**src/rtl/slt_serial_ctrl_if.sv**
```systemverilog
// Request/response bundle between the execute stage and the serial
// set-less-than sequencer.
interface slt_serial_ctrl_if #(
   parameter int WIDTH = 32
);
   logic             start;
   logic             signed_op;
   logic [WIDTH-1:0] rs;
   logic [WIDTH-1:0] rt;
   logic             busy;
   logic             done;
   logic             lt;
   logic             eq;
   logic             gt;
   logic [WIDTH-1:0] result;

   modport master (
      output start, signed_op, rs, rt,
      input  busy, done, lt, eq, gt, result
   );

   modport slave (
      input  start, signed_op, rs, rt,
      output busy, done, lt, eq, gt, result
   );
endinterface

```
**src/rtl/slt_serial_ctrl.sv**
```systemverilog
// Serial slt/sltu sequencer: walks a 1-bit lt/eq/gt compare stage across the
// captured operands LSB first and returns the relation flags and 0/1 word.
module slt_serial_ctrl #(
   parameter int WIDTH = 32,
   parameter int CNT_W = 5
) (
   input  logic               clk,
   input  logic               rst_n,
   slt_serial_ctrl_if.slave   bus
);

   typedef enum logic [1:0] {
      ST_IDLE = 2'd0,
      ST_RUN  = 2'd1,
      ST_DONE = 2'd2
   } state_t;

   localparam logic [CNT_W-1:0] LAST_IDX = CNT_W'(WIDTH - 1);
   localparam logic [2:0]       CHAIN_SEED = 3'b010;

   // One compare-stage step; chain vectors are packed {lt, eq, gt}.
   function automatic logic [2:0] chain_step(
      input logic       a,
      input logic       b,
      input logic [2:0] c
   );
      logic same;
      same = ~(a ^ b);
      chain_step[2] = (b & ~a) | (same & c[2]);
      chain_step[1] = c[1] & same;
      chain_step[0] = (a & ~b) | (same & c[0]);
   endfunction

   state_t           state_r;
   state_t           state_nxt_s;
   logic [CNT_W-1:0] cnt_r;
   logic [CNT_W-1:0] cnt_nxt_s;
   logic [WIDTH-1:0] opa_r;
   logic [WIDTH-1:0] opa_nxt_s;
   logic [WIDTH-1:0] opb_r;
   logic [WIDTH-1:0] opb_nxt_s;
   logic             sgn_r;
   logic             sgn_nxt_s;
   logic [2:0]       chain_r;
   logic [2:0]       chain_nxt_s;
   logic [2:0]       flags_r;
   logic [2:0]       flags_nxt_s;
   logic [WIDTH-1:0] result_r;
   logic [WIDTH-1:0] result_nxt_s;
   logic             busy_r;
   logic             done_r;
   logic             last_s;
   logic             swap_s;
   logic             bit_a_s;
   logic             bit_b_s;
   logic [2:0]       step_s;

   // Next-state, datapath and output-register load decisions.
   always_comb begin
      state_nxt_s  = state_r;
      cnt_nxt_s    = cnt_r;
      opa_nxt_s    = opa_r;
      opb_nxt_s    = opb_r;
      sgn_nxt_s    = sgn_r;
      chain_nxt_s  = chain_r;
      flags_nxt_s  = flags_r;
      result_nxt_s = result_r;

      last_s  = (cnt_r == LAST_IDX);
      // The sign bit carries negative weight, so its comparison flips.
      swap_s  = sgn_r & last_s;
      bit_a_s = swap_s ? opb_r[cnt_r] : opa_r[cnt_r];
      bit_b_s = swap_s ? opa_r[cnt_r] : opb_r[cnt_r];
      step_s  = chain_step(bit_a_s, bit_b_s, chain_r);

      case (state_r)
         ST_IDLE: begin
            if (bus.start) begin
               state_nxt_s = ST_RUN;
               opa_nxt_s   = bus.rs;
               opb_nxt_s   = bus.rt;
               sgn_nxt_s   = bus.signed_op;
               cnt_nxt_s   = {CNT_W{1'b0}};
               chain_nxt_s = CHAIN_SEED;
            end else begin
               state_nxt_s = ST_IDLE;
            end
         end
         ST_RUN: begin
            chain_nxt_s = step_s;
            if (last_s) begin
               state_nxt_s  = ST_DONE;
               flags_nxt_s  = step_s;
               result_nxt_s = {{(WIDTH-1){1'b0}}, step_s[2]};
            end else begin
               cnt_nxt_s = cnt_r + {{(CNT_W-1){1'b0}}, 1'b1};
            end
         end
         ST_DONE: begin
            state_nxt_s = ST_IDLE;
         end
         default: begin
            state_nxt_s = ST_IDLE;
         end
      endcase
   end

   // State, operand, chain and output registers.
   always_ff @(posedge clk or negedge rst_n) begin
      if (!rst_n) begin
         state_r  <= ST_IDLE;
         cnt_r    <= {CNT_W{1'b0}};
         opa_r    <= {WIDTH{1'b0}};
         opb_r    <= {WIDTH{1'b0}};
         sgn_r    <= 1'b0;
         chain_r  <= CHAIN_SEED;
         flags_r  <= 3'b000;
         result_r <= {WIDTH{1'b0}};
         busy_r   <= 1'b0;
         done_r   <= 1'b0;
      end else begin
         state_r  <= state_nxt_s;
         cnt_r    <= cnt_nxt_s;
         opa_r    <= opa_nxt_s;
         opb_r    <= opb_nxt_s;
         sgn_r    <= sgn_nxt_s;
         chain_r  <= chain_nxt_s;
         flags_r  <= flags_nxt_s;
         result_r <= result_nxt_s;
         busy_r   <= (state_nxt_s == ST_RUN);
         done_r   <= (state_nxt_s == ST_DONE);
      end
   end

   assign bus.busy   = busy_r;
   assign bus.done   = done_r;
   assign bus.lt     = flags_r[2];
   assign bus.eq     = flags_r[1];
   assign bus.gt     = flags_r[0];
   assign bus.result = result_r;

endmodule

```
**src/flat_wrapper.sv**
```systemverilog
// flat-port wrapper written by rule: the top's interface ports become plain ports
module slt_serial_ctrl_flat 
#(
   parameter int WIDTH = 32,
   parameter int CNT_W = 5
)
  (clk, rst_n, bus_start, bus_signed_op, bus_rs, bus_rt, bus_busy, bus_done, bus_lt, bus_eq, bus_gt, bus_result);
  slt_serial_ctrl_if #(.WIDTH(WIDTH)) bus_i ();
  input  logic clk;
  input  logic rst_n;
  input wire logic [$bits(bus_i.start)-1:0] bus_start;
  input wire logic [$bits(bus_i.signed_op)-1:0] bus_signed_op;
  input wire logic [$bits(bus_i.rs)-1:0] bus_rs;
  input wire logic [$bits(bus_i.rt)-1:0] bus_rt;
  output wire logic [$bits(bus_i.busy)-1:0] bus_busy;
  output wire logic [$bits(bus_i.done)-1:0] bus_done;
  output wire logic [$bits(bus_i.lt)-1:0] bus_lt;
  output wire logic [$bits(bus_i.eq)-1:0] bus_eq;
  output wire logic [$bits(bus_i.gt)-1:0] bus_gt;
  output wire logic [$bits(bus_i.result)-1:0] bus_result;
  assign bus_i.start = bus_start;
  assign bus_i.signed_op = bus_signed_op;
  assign bus_i.rs = bus_rs;
  assign bus_i.rt = bus_rt;
  assign bus_busy = bus_i.busy;
  assign bus_done = bus_i.done;
  assign bus_lt = bus_i.lt;
  assign bus_eq = bus_i.eq;
  assign bus_gt = bus_i.gt;
  assign bus_result = bus_i.result;
  slt_serial_ctrl #(.WIDTH(WIDTH), .CNT_W(CNT_W)) u_core (.clk(clk), .rst_n(rst_n), .bus(bus_i));
endmodule
```
**config.mk**
```make
export PLATFORM = ihp-sg13g2
export DESIGN_NAME = slt_serial_ctrl_flat
export DESIGN_NICKNAME = d
export VERILOG_FILES = /design/src/rtl/slt_serial_ctrl_if.sv /design/src/rtl/slt_serial_ctrl.sv /design/src/flat_wrapper.sv
export SDC_FILE = /design/constraint.sdc
export NUM_CORES = 1
export LEC_CHECK = 0
export BUFFER_PORTS_ARGS = -buffer_cell sg13g2_buf_2
export CAP_MARGIN = 20
export CORE_MARGIN = 20
export CORE_UTILIZATION = 54
export CTS_CLUSTER_SIZE = 8
export DETAILED_ROUTE_END_ITERATION = 6
export GPL_TIMING_DRIVEN = 0
export PLACE_DENSITY = 0.82
export REMOVE_ABC_BUFFERS = 1
export SETUP_SLACK_MARGIN = 0.05
export SYNTH_ARGS = -nofsm -noshare
export SYNTH_HDL_FRONTEND = slang
export SYNTH_SLANG_ARGS = --single-unit
```
**constraint.sdc**
```tcl
create_clock -name clk -period 1.7 [get_ports clk]
set_input_delay 0.17 -clock clk [delete_from_list [all_inputs] [get_ports clk]]
set_output_delay 0.17 -clock clk [all_outputs]
set_load 0.02 [all_outputs]
```
==> reports/results.tsv, run 1 <==
stage	metric	value	unit
outcome	outcome	complete, but fails checks	
outcome	violations	fanout limit	
finish	fin_cells	476	
die	die_h	154.4	µm
synthesis	netlist_area	7065	µm²
clocking	cts.clk_slew.worst_paths	0.03	ns
sta	max_freq	614.6	MHz
clocking	ctsRootBufferMaster	buf_4	
synthesis	synth_compound_area_share	3.929	%
clocking	numCtsBuffers	17	
die	ioPinCount	105	
finish	nFillCells	527	
place	placed_cells	430	
die	die_w	154.4	µm
global_route	grt_pass1_vias	2938	
finish	drive_above_1_share	25.00	%
detailed_routing	wl_per_cell	30.16	µm
finish	antenna_cells	0	
synthesis	synthMuxAreaShare	25.42	%
synthesis	synth_top_cell_area_share	54.08	%
clocking	clock_sink_count	78	
worst_setup_path	crit_path_max_fanout	8	
sta	tightest_slew	0.2544	ns
die	start_util	56.66	%
sta	fanout_violations	1	
die	rows	29	
power	leakagePower	304.3	nW
sta	finalSetupTns	0	ns
synthesis	synthCells	336	
detailed_routing	initialDrtViolationCount	142	
worst_setup_path	critPathArrivalTime	1.85	ns
job	drv_cap	0	
sta	hold_violations	0	
die	placeableCoreArea	12470	µm²
clocking	cts_buffer_depth	2	
synthesis	synth_cell_type_count	26	
sta	fin_skew	0.005795	ns
place	gp_congestion	0.5504	
detailed_routing	ant_nets	0	
power	ir_drop	12040	µV
synthesis	synth_area_leader_cell	dfrbpq_1	
detailed_routing	post-route-drc-count	0	
detailed_routing	dr.pass1.iters	4	
synthesis	ys_ff_latch	78	
finish	seq_area	3823	µm²
die	dieArea	23830	µm²
detailed_routing	via_per_inst	6.063	
power	power_density	889.4	nW/µm²
sta	min_period_over_period	95.71	%
synthesis	yosysSeqAreaShare	54.08	%
global_route	grt_usage	7.984	%
detailed_routing	drt-total-wl	14.35	mm
synthesis	post_synth.cell_area_avg	21.03	µm²
synthesis	ys_warn_count	1	
detailed_routing	vias	2886	
sta	min_period	1.627	ns
clocking	clkLatencyLatePin	0.33	ns
sta	setup_viol	0	
place	dp_hpwl	10.70	mm
global_route	grt_pass1_wl	20.96	mm
worst_setup_path	path_class	reg2reg	
sta	grt_setup_unrepaired	true	
place	port_buffers	73	
finish	nNetsFinal	544	
sta	maxSlewViolCount	0	
synthesis	synth-simple-area-share	9.271	%
synthesis	synthXorXnorAreaFrac	0.2054	%
sta	relSlewSlack	89.86	%
global_route	grt_max_degree	17	
worst_setup_path	end_kind	flip-flop	
clocking	ctsHtreeMaxLevel	4	
die	nWellTaps	0	
worst_setup_path	start_kind	flip-flop	
worst_setup_path	worst-endpoint-required	1.92	ns
finish	multiInputGateArea	2827	µm²
synthesis	synth_comb_area_leader	multiplexers	
global_route	grt-ovfl-total	0	
clocking	tritoncts	built	
global_route	antenna_found_initial	0	
hold_path	hold_class	in2reg	
synthesis	ys_top_cells_by_area	dfrbpq_1, mux2_1, buf_1	
synthesis	synthFlopType	dfrbpq_1	
finish	syn2layout_area_growth	23.73	%
## worst paths after layout
| path | from | to | slack [ns] | depth (start not counted) |
|---|---|---|---|---|
| max reg2reg | u_core.cnt_r[2] | u_core.flags_r[1] | 0.07 | 10 |
| min reg2reg | u_core.flags_r[0] | u_core.flags_r[0] | 0.28 | 2 |
| max in group asynchronous | rst_n | u_core.cnt_r[4] | 0.74 | 5 |
| min | bus_rs[26] | u_core.opa_r[26] | 0.03 | 2 |
| max | u_core.cnt_r[2] | u_core.flags_r[1] | 0.07 | 10 |
| min in group asynchronous | rst_n | u_core.opb_r[31] | 0.17 | 2 |
## registers in the layout, indices dropped and copies added, names as in the netlist
name	flops
u_core.sgn_r	1
u_core.bus.done	1
u_core.flags_r	2
u_core.chain_r	3
u_core.opa_r	32
u_core.opb_r	32
u_core.state_r	1
u_core.cnt_r	5
u_core.bus.result	1
## where the power goes
group,switching (mW),internal (mW)
Sequential,0.313,3.69
Clock,0.462,0.712
Combinational,1.12,1.49
## worst max-delay path: stages, from the launching register on
cell and delay [ns]:
dfrbpq_1 0.17, buf_1 0.15, buf_2 0.17, nand2b_1 0.10, o21ai_1 0.14, nor4_2 0.06
or4_1 0.24, xnor2_1 0.16, buf_2 0.13, nor3_1 0.09, a21o_1 0.09
## what timing repair did
item | 4_1_cts | 5_1_grt
setup buffers | 4 | 8
setup endpoints to repair | 14 | 14
hold buffers | 0 | 16
pin swaps | 2 | 7
hold endpoints to repair | 0 | 16
resized for setup | 18 | 21
## through the flow
step,instance area (µm²),setup WS [ns],utilization (%),hold slack (ns),power (mW)
2_1_floorplan,6817,-2.493,-,0.2624,5.740
3_3_place_gp,7479,-3.693,59.97,0.2717,6.256
3_5_place_dp,7769,-0.5385,62.30,0.2788,6.191
4_1_cts,8265,0.05006,66.27,0.009300,7.511
5_1_grt,8742,-0.02013,70.10,0.0001354,8.134
6_report,8742,0.07297,70.10,0.02610,7.775
## Yosys cell counts (2+ instances only)
master / count
nor2b_1: 5
nand3_1: 3
nand2_1: 12
o21ai_1: 21
inv_1: 5
mux2_1: 99
a21o_1: 4
dfrbpq_1: 78
buf_8: 2
nor2_1: 22
buf_1: 44
nor3_1: 9
a21oi_1: 4
buf_16: 2
nor4_1: 8
nand2b_1: 6
and2_1: 3
## cell families (layout without fill, tap and decap cells)
family / after synthesis / after routing
XOR/XNOR: 1 / 1
buffers and inverters: 54 / 164
multiplexers: 99 / 99
flip-flops: 78 / 78
AND/OR/NAND/NOR: 74 / 74
AO/OA/AOI/OAI: 29 / 29
other: 1 / 31
## layer usage
layer,wire (µm),track usage (%),share of wire [%]
Metal4,330,0,2.3
Metal3,6322,12.61,44
Metal5,0,0,0
Metal2,7702,20.23,54
## layout by cell type, fill, tap and decap left out, types with 5 or more instances in the layout
cell           instances
buf_1                 35
buf_2                 82
buf_8                 21
dfrbpq_1              77
dlygate4sd3_1         16
inv_1                  7
mux2_1                99
nand2_1               11
nand2b_1               6
nor2_1                21
nor2b_1                5
nor3_1                 6
nor4_2                 6
o21ai_1               21
tielo                 31
## area by class of cell
type                            instances  area share, %
Clock inverter                          2         0.1245
Tie cell                               31          2.574
Sequential cell                        78          43.73
Clock buffer                           17          4.483
Multi-Input combinational cell        203          32.34
Inverter                                5         0.3113
Timing Repair Buffer                  140          16.44
No activity file was read; power rests on OpenSTA's default activity.
==> run 2, diff against run 1 <==
- ABC_AREA: not set -> 1
- CORE_UTILIZATION: 54 -> 59
- PLACE_DENSITY: 0.82 -> 0.88
- clock period: 1.7 -> 2 ns (I/O delays scaled with it)
==> run 2 against run 1 <==
The run still ends with fanout limit unresolved. Clock skew fell by 0.0033 ns. Hold slack improved by 0.020 ns. Die area fell by 1.8%. Sequential cell count did not move. First-iteration DRC count rose by 23%. Final area fell by 1.3%. Utilization barely moved. Critical endpoint is now u_core.chain_r[0].
==> reports/results.tsv, run 2 <==
stage	metric	value	unit
outcome	outcome	complete, but fails checks	
outcome	violations	fanout limit	
power	p_total	6.460	mW
die	nWellTaps	0	
place	dp_hpwl	12.19	mm
synthesis	ys_warn_count	1	
power	power_density	748.5	nW/µm²
worst_setup_path	path_class	reg2reg	
global_route	grtUsagemetal3	13.52	%
detailed_routing	metal3WireLength	6.399	mm
synthesis	yosysSeqAreaShare	50.76	%
synthesis	synthCells	487	
global_route	grt_pass1_vias	3512	
sta	maxSlewViolCount	0	
sta	fin_skew	0.002530	ns
worst_setup_path	critPathArrivalTime	2.02	ns
detailed_routing	drt-total-wl	15.15	mm
synthesis	synth_common_cells	nand2_1, dfrbpq_1, a21oi_1	
place	preCtsSetupSlack	-0.1006	ns
clocking	ctsRootBufferMaster	buf_4	
finish	syn2layout_area_growth	14.65	%
global_route	grt_pass1_wl	23.75	mm
sta	grt_setup_unrepaired	false	
place	placed_cells	585	
synthesis	ys_top_cells_by_area	dfrbpq_1, nand2_1, mux2_1	
synthesis	synthFlopType	dfrbpq_1	
sta	fin_ws	0.1912	ns
sta	holdWs	0.04560	ns
detailed_routing	initialDrtViolationCount	175	
sta	max_freq	552.9	MHz
place	gp_congestion	0.5480	
sta	setup_viol	0	
worst_setup_path	crit_path_max_fanout	8	
worst_setup_path	end_kind	flip-flop	
die	placeableCoreArea	12310	µm²
clocking	holdBufCountCts	0	
global_route	grt_usage	9.027	%
sta	min_period_over_period	90.44	%
synthesis	synth_cell_type_count	22	
synthesis	post_synth.cell_area_avg	15.46	µm²
die	dieArea	23400	µm²
synthesis	ys_ff_latch	78	
sta	min_period	1.809	ns
die	ioPinCount	105	
sta	fanout_violations	1	
finish	drive_above_1_share	20.00	%
finish	largestRegisters	u_core.opa_r x32, u_core.opb_r x32, u_core.cnt_r x5	
synthesis	synth_top_cell_area_share	50.76	%
clocking	cts_buffer_depth	2	
clocking	ctsHtreeMaxLevel	4	
synthesis	synth_area_leader_cell	dfrbpq_1	
sta	hold_violations	0	
finish	nNetsFinal	673	
power	ir_drop	17720	µV
synthesis	netlist_area	7528	µm²
global_route	metal2_usage	23.59	%
detailed_routing	wl_per_cell	25.04	µm
global_route	use_metal4	0.2534	%
global_route	grt.busiest_layer	Metal2	
die	die_w	153.0	µm
detailed_routing	dr.pass1.iters	4	
detailed_routing	via_per_inst	5.641	
global_route	grt_max_degree	17	
synthesis	synth_most_common_cell	nand2_1	
clocking	clock_sink_count	78	
job	drv_cap	0	
hold_path	hold_class	in2reg	
global_route	grt-ovfl-total	0	
power	leakagePower	282.3	nW
die	die_h	153.0	µm
detailed_routing	ant_nets	0	
die	start_util	61.14	%
sta	relSlewSlack	89.88	%
worst_setup_path	worst-endpoint-required	2.21	ns
detailed_routing	post-route-drc-count	0	
clocking	tritoncts	built	
finish	layout.cells.most_common	nand2_1	
sta	tightest_slew	0.2538	ns
die	rows	29	
finish	mostFrequentLayoutCells	nand2_1, dfrbpq_1, buf_2	
detailed_routing	wl_metal2	7.931	mm
detailed_routing	wl_metal4	786	µm
global_route	antenna_found_initial	0	
worst_setup_path	start_kind	flip-flop	
clocking	cts.clk_slew.worst_paths	0.03	ns
finish	finish.utilization	70.10	%
place	port_buffers	73	
clocking	clkLatencyLatePin	0.33	ns
finish	antenna_cells	0	
detailed_routing	vias	3413	
clocking	numCtsBuffers	17	
finish	fin_cells	605	
[run 2: final timing paths]
path,to,startpoint,slack [ns],cells past startpoint
max,u_core.chain_r[0],u_core.cnt_r[2],0.19,18
min,u_core.opa_r[5],bus_rs[5],0.05,3
max reg2reg,u_core.chain_r[0],u_core.cnt_r[2],0.19,18
min reg2reg,u_core.opb_r[6],u_core.opb_r[6],0.29,2
max in group asynchronous,u_core.opa_r[8],rst_n,1.46,3
min in group asynchronous,u_core.opa_r[29],rst_n,0.21,2
[run 2: metrics by stage]
| stage | setup TNS [ns] | area (µm²) |
|---|---|---|
| floorplan | -19.34 | 7161 |
| global placement | -64.61 | 7824 |
| detailed placement | -0.4664 | 8179 |
| CTS | 0 | 8595 |
| global route | 0 | 8631 |
| finish | 0 | 8631 |
[run 2: critical path, cell delays in order (launching register included)]
cell and delay, ns:
dfrbpq_1 0.19, buf_2 0.14, buf_4 0.16, inv_8 0.04, buf_2 0.12, buf_4 0.12, nor2_2 0.08, inv_2 0.05
nor2_2 0.06, inv_1 0.06, nor2_2 0.10, nand2_2 0.11, inv_2 0.05, nand3_1 0.08, nand2_1 0.06, nand2_2 0.09
nand2b_2 0.05, nand3_1 0.07, nand2_1 0.05
[run 2: what timing repair did]
item	4_1_cts	5_1_grt
setup buffers	0	1
endpoints found under the setup margin	7	6
gates resized for setup	5	7
pin swaps	0	1
[run 2: kinds of logic (layout without fill, tap and decap cells)]
logic type / Yosys count / after routing / synth area share, %
and+or+nand+nor: 216 / 216 / 23.16
AOI/OAI and AO/OA: 57 / 57 / 6.869
buffers and inverters: 104 / 192 / 11.64
DFF: 78 / 78 / 50.76
muxes: 31 / 31 / 7.472
other: 1 / 31 / 0.09641
[run 2: metal layers]
metal / up-vias / share of wire [%]
Metal4: 6 / 5.2
Metal1: 1798 / -
Metal5: - / 0.22
Metal2: 1496 / 52
Metal3: 113 / 42
[run 2: final cells by class]
| class | instances | area, µm² |
|---|---|---|
| Clock buffer | 17 | 391.9 |
| Clock inverter | 2 | 10.89 |
| Fill cell | 597 | 3681 |
| Inverter | 50 | 292.1 |
| Multi-Input combinational cell | 304 | 2827 |
| Sequential cell | 78 | 3821 |
| Tie cell | 31 | 225.0 |
| Timing Repair Buffer | 123 | 1063 |
[run 2: where the power goes]
part | internal (mW) | total (mW) | switching (mW)
logic | 0.879 | 2.15 | 1.27
registers | 3.09 | 3.32 | 0.221
clock network | 0.605 | 0.991 | 0.386
==> run 3, diff against run 2 <==
- PLACE_DENSITY: 0.88 -> 0.93
==> run 3 against run 2 <==
Final cell count fell by 0.33%. Die area did not move. Routed wire length is 1.3% lower. Critical endpoint is now u_core.bus.result[0]. Via count decreased by 0.47%. The run still ends with fanout limit unresolved. Sequential share of layout area up 0.13 points.
==> reports/results.tsv, run 3 (synthesized netlist as in run 2, its figures left out) <==
stage	metric	value	unit
detailed_routing	wl_per_cell	24.80	µm
finish	multiInputGateArea	2823	µm²
finish	nFillCells	588	
sta	hold_violations	0	
power	sw_frac_of_total	28.99	%
worst_setup_path	worst-path-buf-inv	8	
clocking	ctsHtreeMaxLevel	4	
global_route	grt_max_degree	17	
global_route	grt_pass1_vias	3527	
sta	fin_skew	0.002862	ns
place	placed_cells	584	
power	pwr-share-comb	32.9	%
sta	tightest_slew	0.2515	ns
detailed_routing	drt-total-wl	14.95	mm
sta	setup_viol	0	
die	ioPinCount	105	
finish	fin_cells	603	
outcome	outcome	complete, but fails checks	
die	placeableCoreArea	12310	µm²
finish	antenna_cells	0	
finish	layout.cells.most_common	nand2_1	
sta	fin_ws	0.1915	ns
clocking	cts.clk_slew.worst_paths	0.03	ns
place	gp_congestion	0.5379	
sta	max_freq	552.9	MHz
worst_setup_path	worst-endpoint-required	2.22	ns
die	start_util	61.14	%
detailed_routing	via_per_inst	5.633	
finish	syn2layout_area_growth	14.32	%
job	drv_cap	0	
worst_setup_path	critPathArrivalTime	2.02	ns
clocking	clkLatencyLatePin	0.34	ns
power	power.internal	4.565	mW
power	p_sw	1.863	mW
detailed_routing	post-route-drc-count	0	
finish	nNetsFinal	671	
power	power_density	747.0	nW/µm²
outcome	violations	fanout limit	
place	place_area	8172	µm²
power	leakagePower	285.7	nW
finish	drive_above_1_share	19.73	%
die	die_w	153.0	µm
power	clockPowerShare	15.6	%
die	dieArea	23400	µm²
finish	seq_area	3821	µm²
worst_setup_path	path_class	reg2reg	
clocking	ctsRootBufferMaster	buf_4	
die	nWellTaps	0	
global_route	grt_usage	8.879	%
clocking	cts_buffer_depth	2	
clocking	postCtsSetupBuffers	0	
detailed_routing	vias	3397	
detailed_routing	initialDrtViolationCount	187	
detailed_routing	ant_nets	0	
place	port_buffers	73	
clocking	tritoncts	built	
power	power_frac_seq	51.5	%
worst_setup_path	crit_path_max_fanout	8	
clocking	clock_sink_count	78	
finish	fin_area	8606	µm²
sta	relSlewSlack	89.97	%
worst_setup_path	slowest_stage	dfrbpq_1	
worst_setup_path	crit_path_max_incr_delay	0.20	ns
sta	grt_setup_unrepaired	true	
worst_setup_path	end_kind	flip-flop	
sta	maxSlewViolCount	0	
global_route	grt_pass1_wl	23.27	mm
finish	largestRegisters	u_core.opa_r x32, u_core.opb_r x32, u_core.cnt_r x5	
die	rows	29	
power	p_total	6.428	mW
power	ir_drop	7289	µV
worst_setup_path	critPathTopFamily	simple AND/OR/NAND/NOR gates	
hold_path	hold_class	in2reg	
clocking	holdBufCountCts	0	
worst_setup_path	path_cells	buf_4 -> buf_8 -> inv_8 -> buf_1 -> buf_2 -> nor2_2 -> inv_2 -> nor2_2 -> inv_1 -> nor2_2 -> nand2_2 -> inv_2 -> nand2_1 -> nand2_1 -> nand2_2 -> nand2b_2 -> nand3_1 -> nand2_1	
place	preCtsSetupSlack	-0.03743	ns
worst_setup_path	start_kind	flip-flop	
die	die_h	153.0	µm
sta	min_period_over_period	90.43	%
finish	mostFrequentLayoutCells	nand2_1, dfrbpq_1, buf_2	
place	dp_hpwl	12.28	mm
global_route	grt-ovfl-total	0	
sta	fanout_violations	1	
detailed_routing	dr.pass1.iters	4	
global_route	antenna_found_initial	0	
sta	min_period	1.809	ns
clocking	numCtsBuffers	17	
[run 3: path summary, 6_finish.rpt]
| check | from | endpoint | slack [ns] | cells after the start |
|---|---|---|---|---|
| worst max-delay path | u_core.cnt_r[2] | u_core.bus.result[0] | 0.19 | 18 |
| worst min-delay path | bus_rs[0] | u_core.opa_r[0] | 0.04 | 3 |
| worst max register to register | u_core.cnt_r[2] | u_core.bus.result[0] | 0.19 | 18 |
| worst min register to register | u_core.opb_r[6] | u_core.opb_r[6] | 0.29 | 2 |
| max in group asynchronous | rst_n | u_core.opa_r[12] | 0.99 | 5 |
| min in group asynchronous | rst_n | u_core.opb_r[9] | 0.17 | 2 |
[run 3: repair_timing]
| action | CTS | global route |
|---|---|---|
| cloned | 0 | 0 |
| gates resized for setup | 3 | 6 |
| endpoints found under the setup margin | 6 | 6 |
[run 3: area by class of cell]
cell class	count	area share [%]
Clock buffer	17	4.554
Clock inverter	2	0.1265
Inverter	50	3.394
Multi-Input combinational cell	304	32.81
Sequential cell	78	44.40
Tie cell	31	2.614
Timing Repair Buffer	121	12.10
[run 3: power groups by stage]
| stage | Sequential, mW | Combinational, mW | Clock [mW] |
|---|---|---|---|
| 2_1_floorplan | 3.34 | 1.45 | 0 |
| 3_3_place_gp | 3.41 | 1.83 | 0 |
| 4_1_cts | 3.32 | 2.09 | 1.02 |
| 5_1_grt | 3.36 | 2.35 | 1.09 |
| 6_report | 3.31 | 2.12 | 1.00 |
| 3_5_place_dp | 3.34 | 2.06 | 0 |
[run 3: routing by layer]
metal   share of wire [%]  routed length, µm  vias up  global-route usage [%]
Metal1                  -                  -     1792                       -
Metal2                 53               7927     1499                   23.06
Metal3                 42               6284      106                   13.06
Metal4                4.9                740        0                  0.7018
Metal5                  0                  0        -                       0
[run 3: worst min-delay path, delay by kind of cell]
kind                   cells  cell delay, ns
AOI/OAI and AO/OA          1            0.03
buffers and inverters      1            0.06
and+or+nand+nor            1            0.05
[run 3: per-stage QoR]
| step | hold slack, ns | setup TNS [ns] | utilization [%] |
|---|---|---|---|
| global route | 0.01244 | 0 | 69.89 |
| floorplan | 0.2688 | -19.34 | - |
| global placement | 0.2791 | -62.11 | 63.54 |
| detailed placement | 0.2821 | -0.1063 | 66.37 |
| finish | 0.03602 | 0 | 69.89 |
| CTS | 0.02641 | 0 | 69.72 |
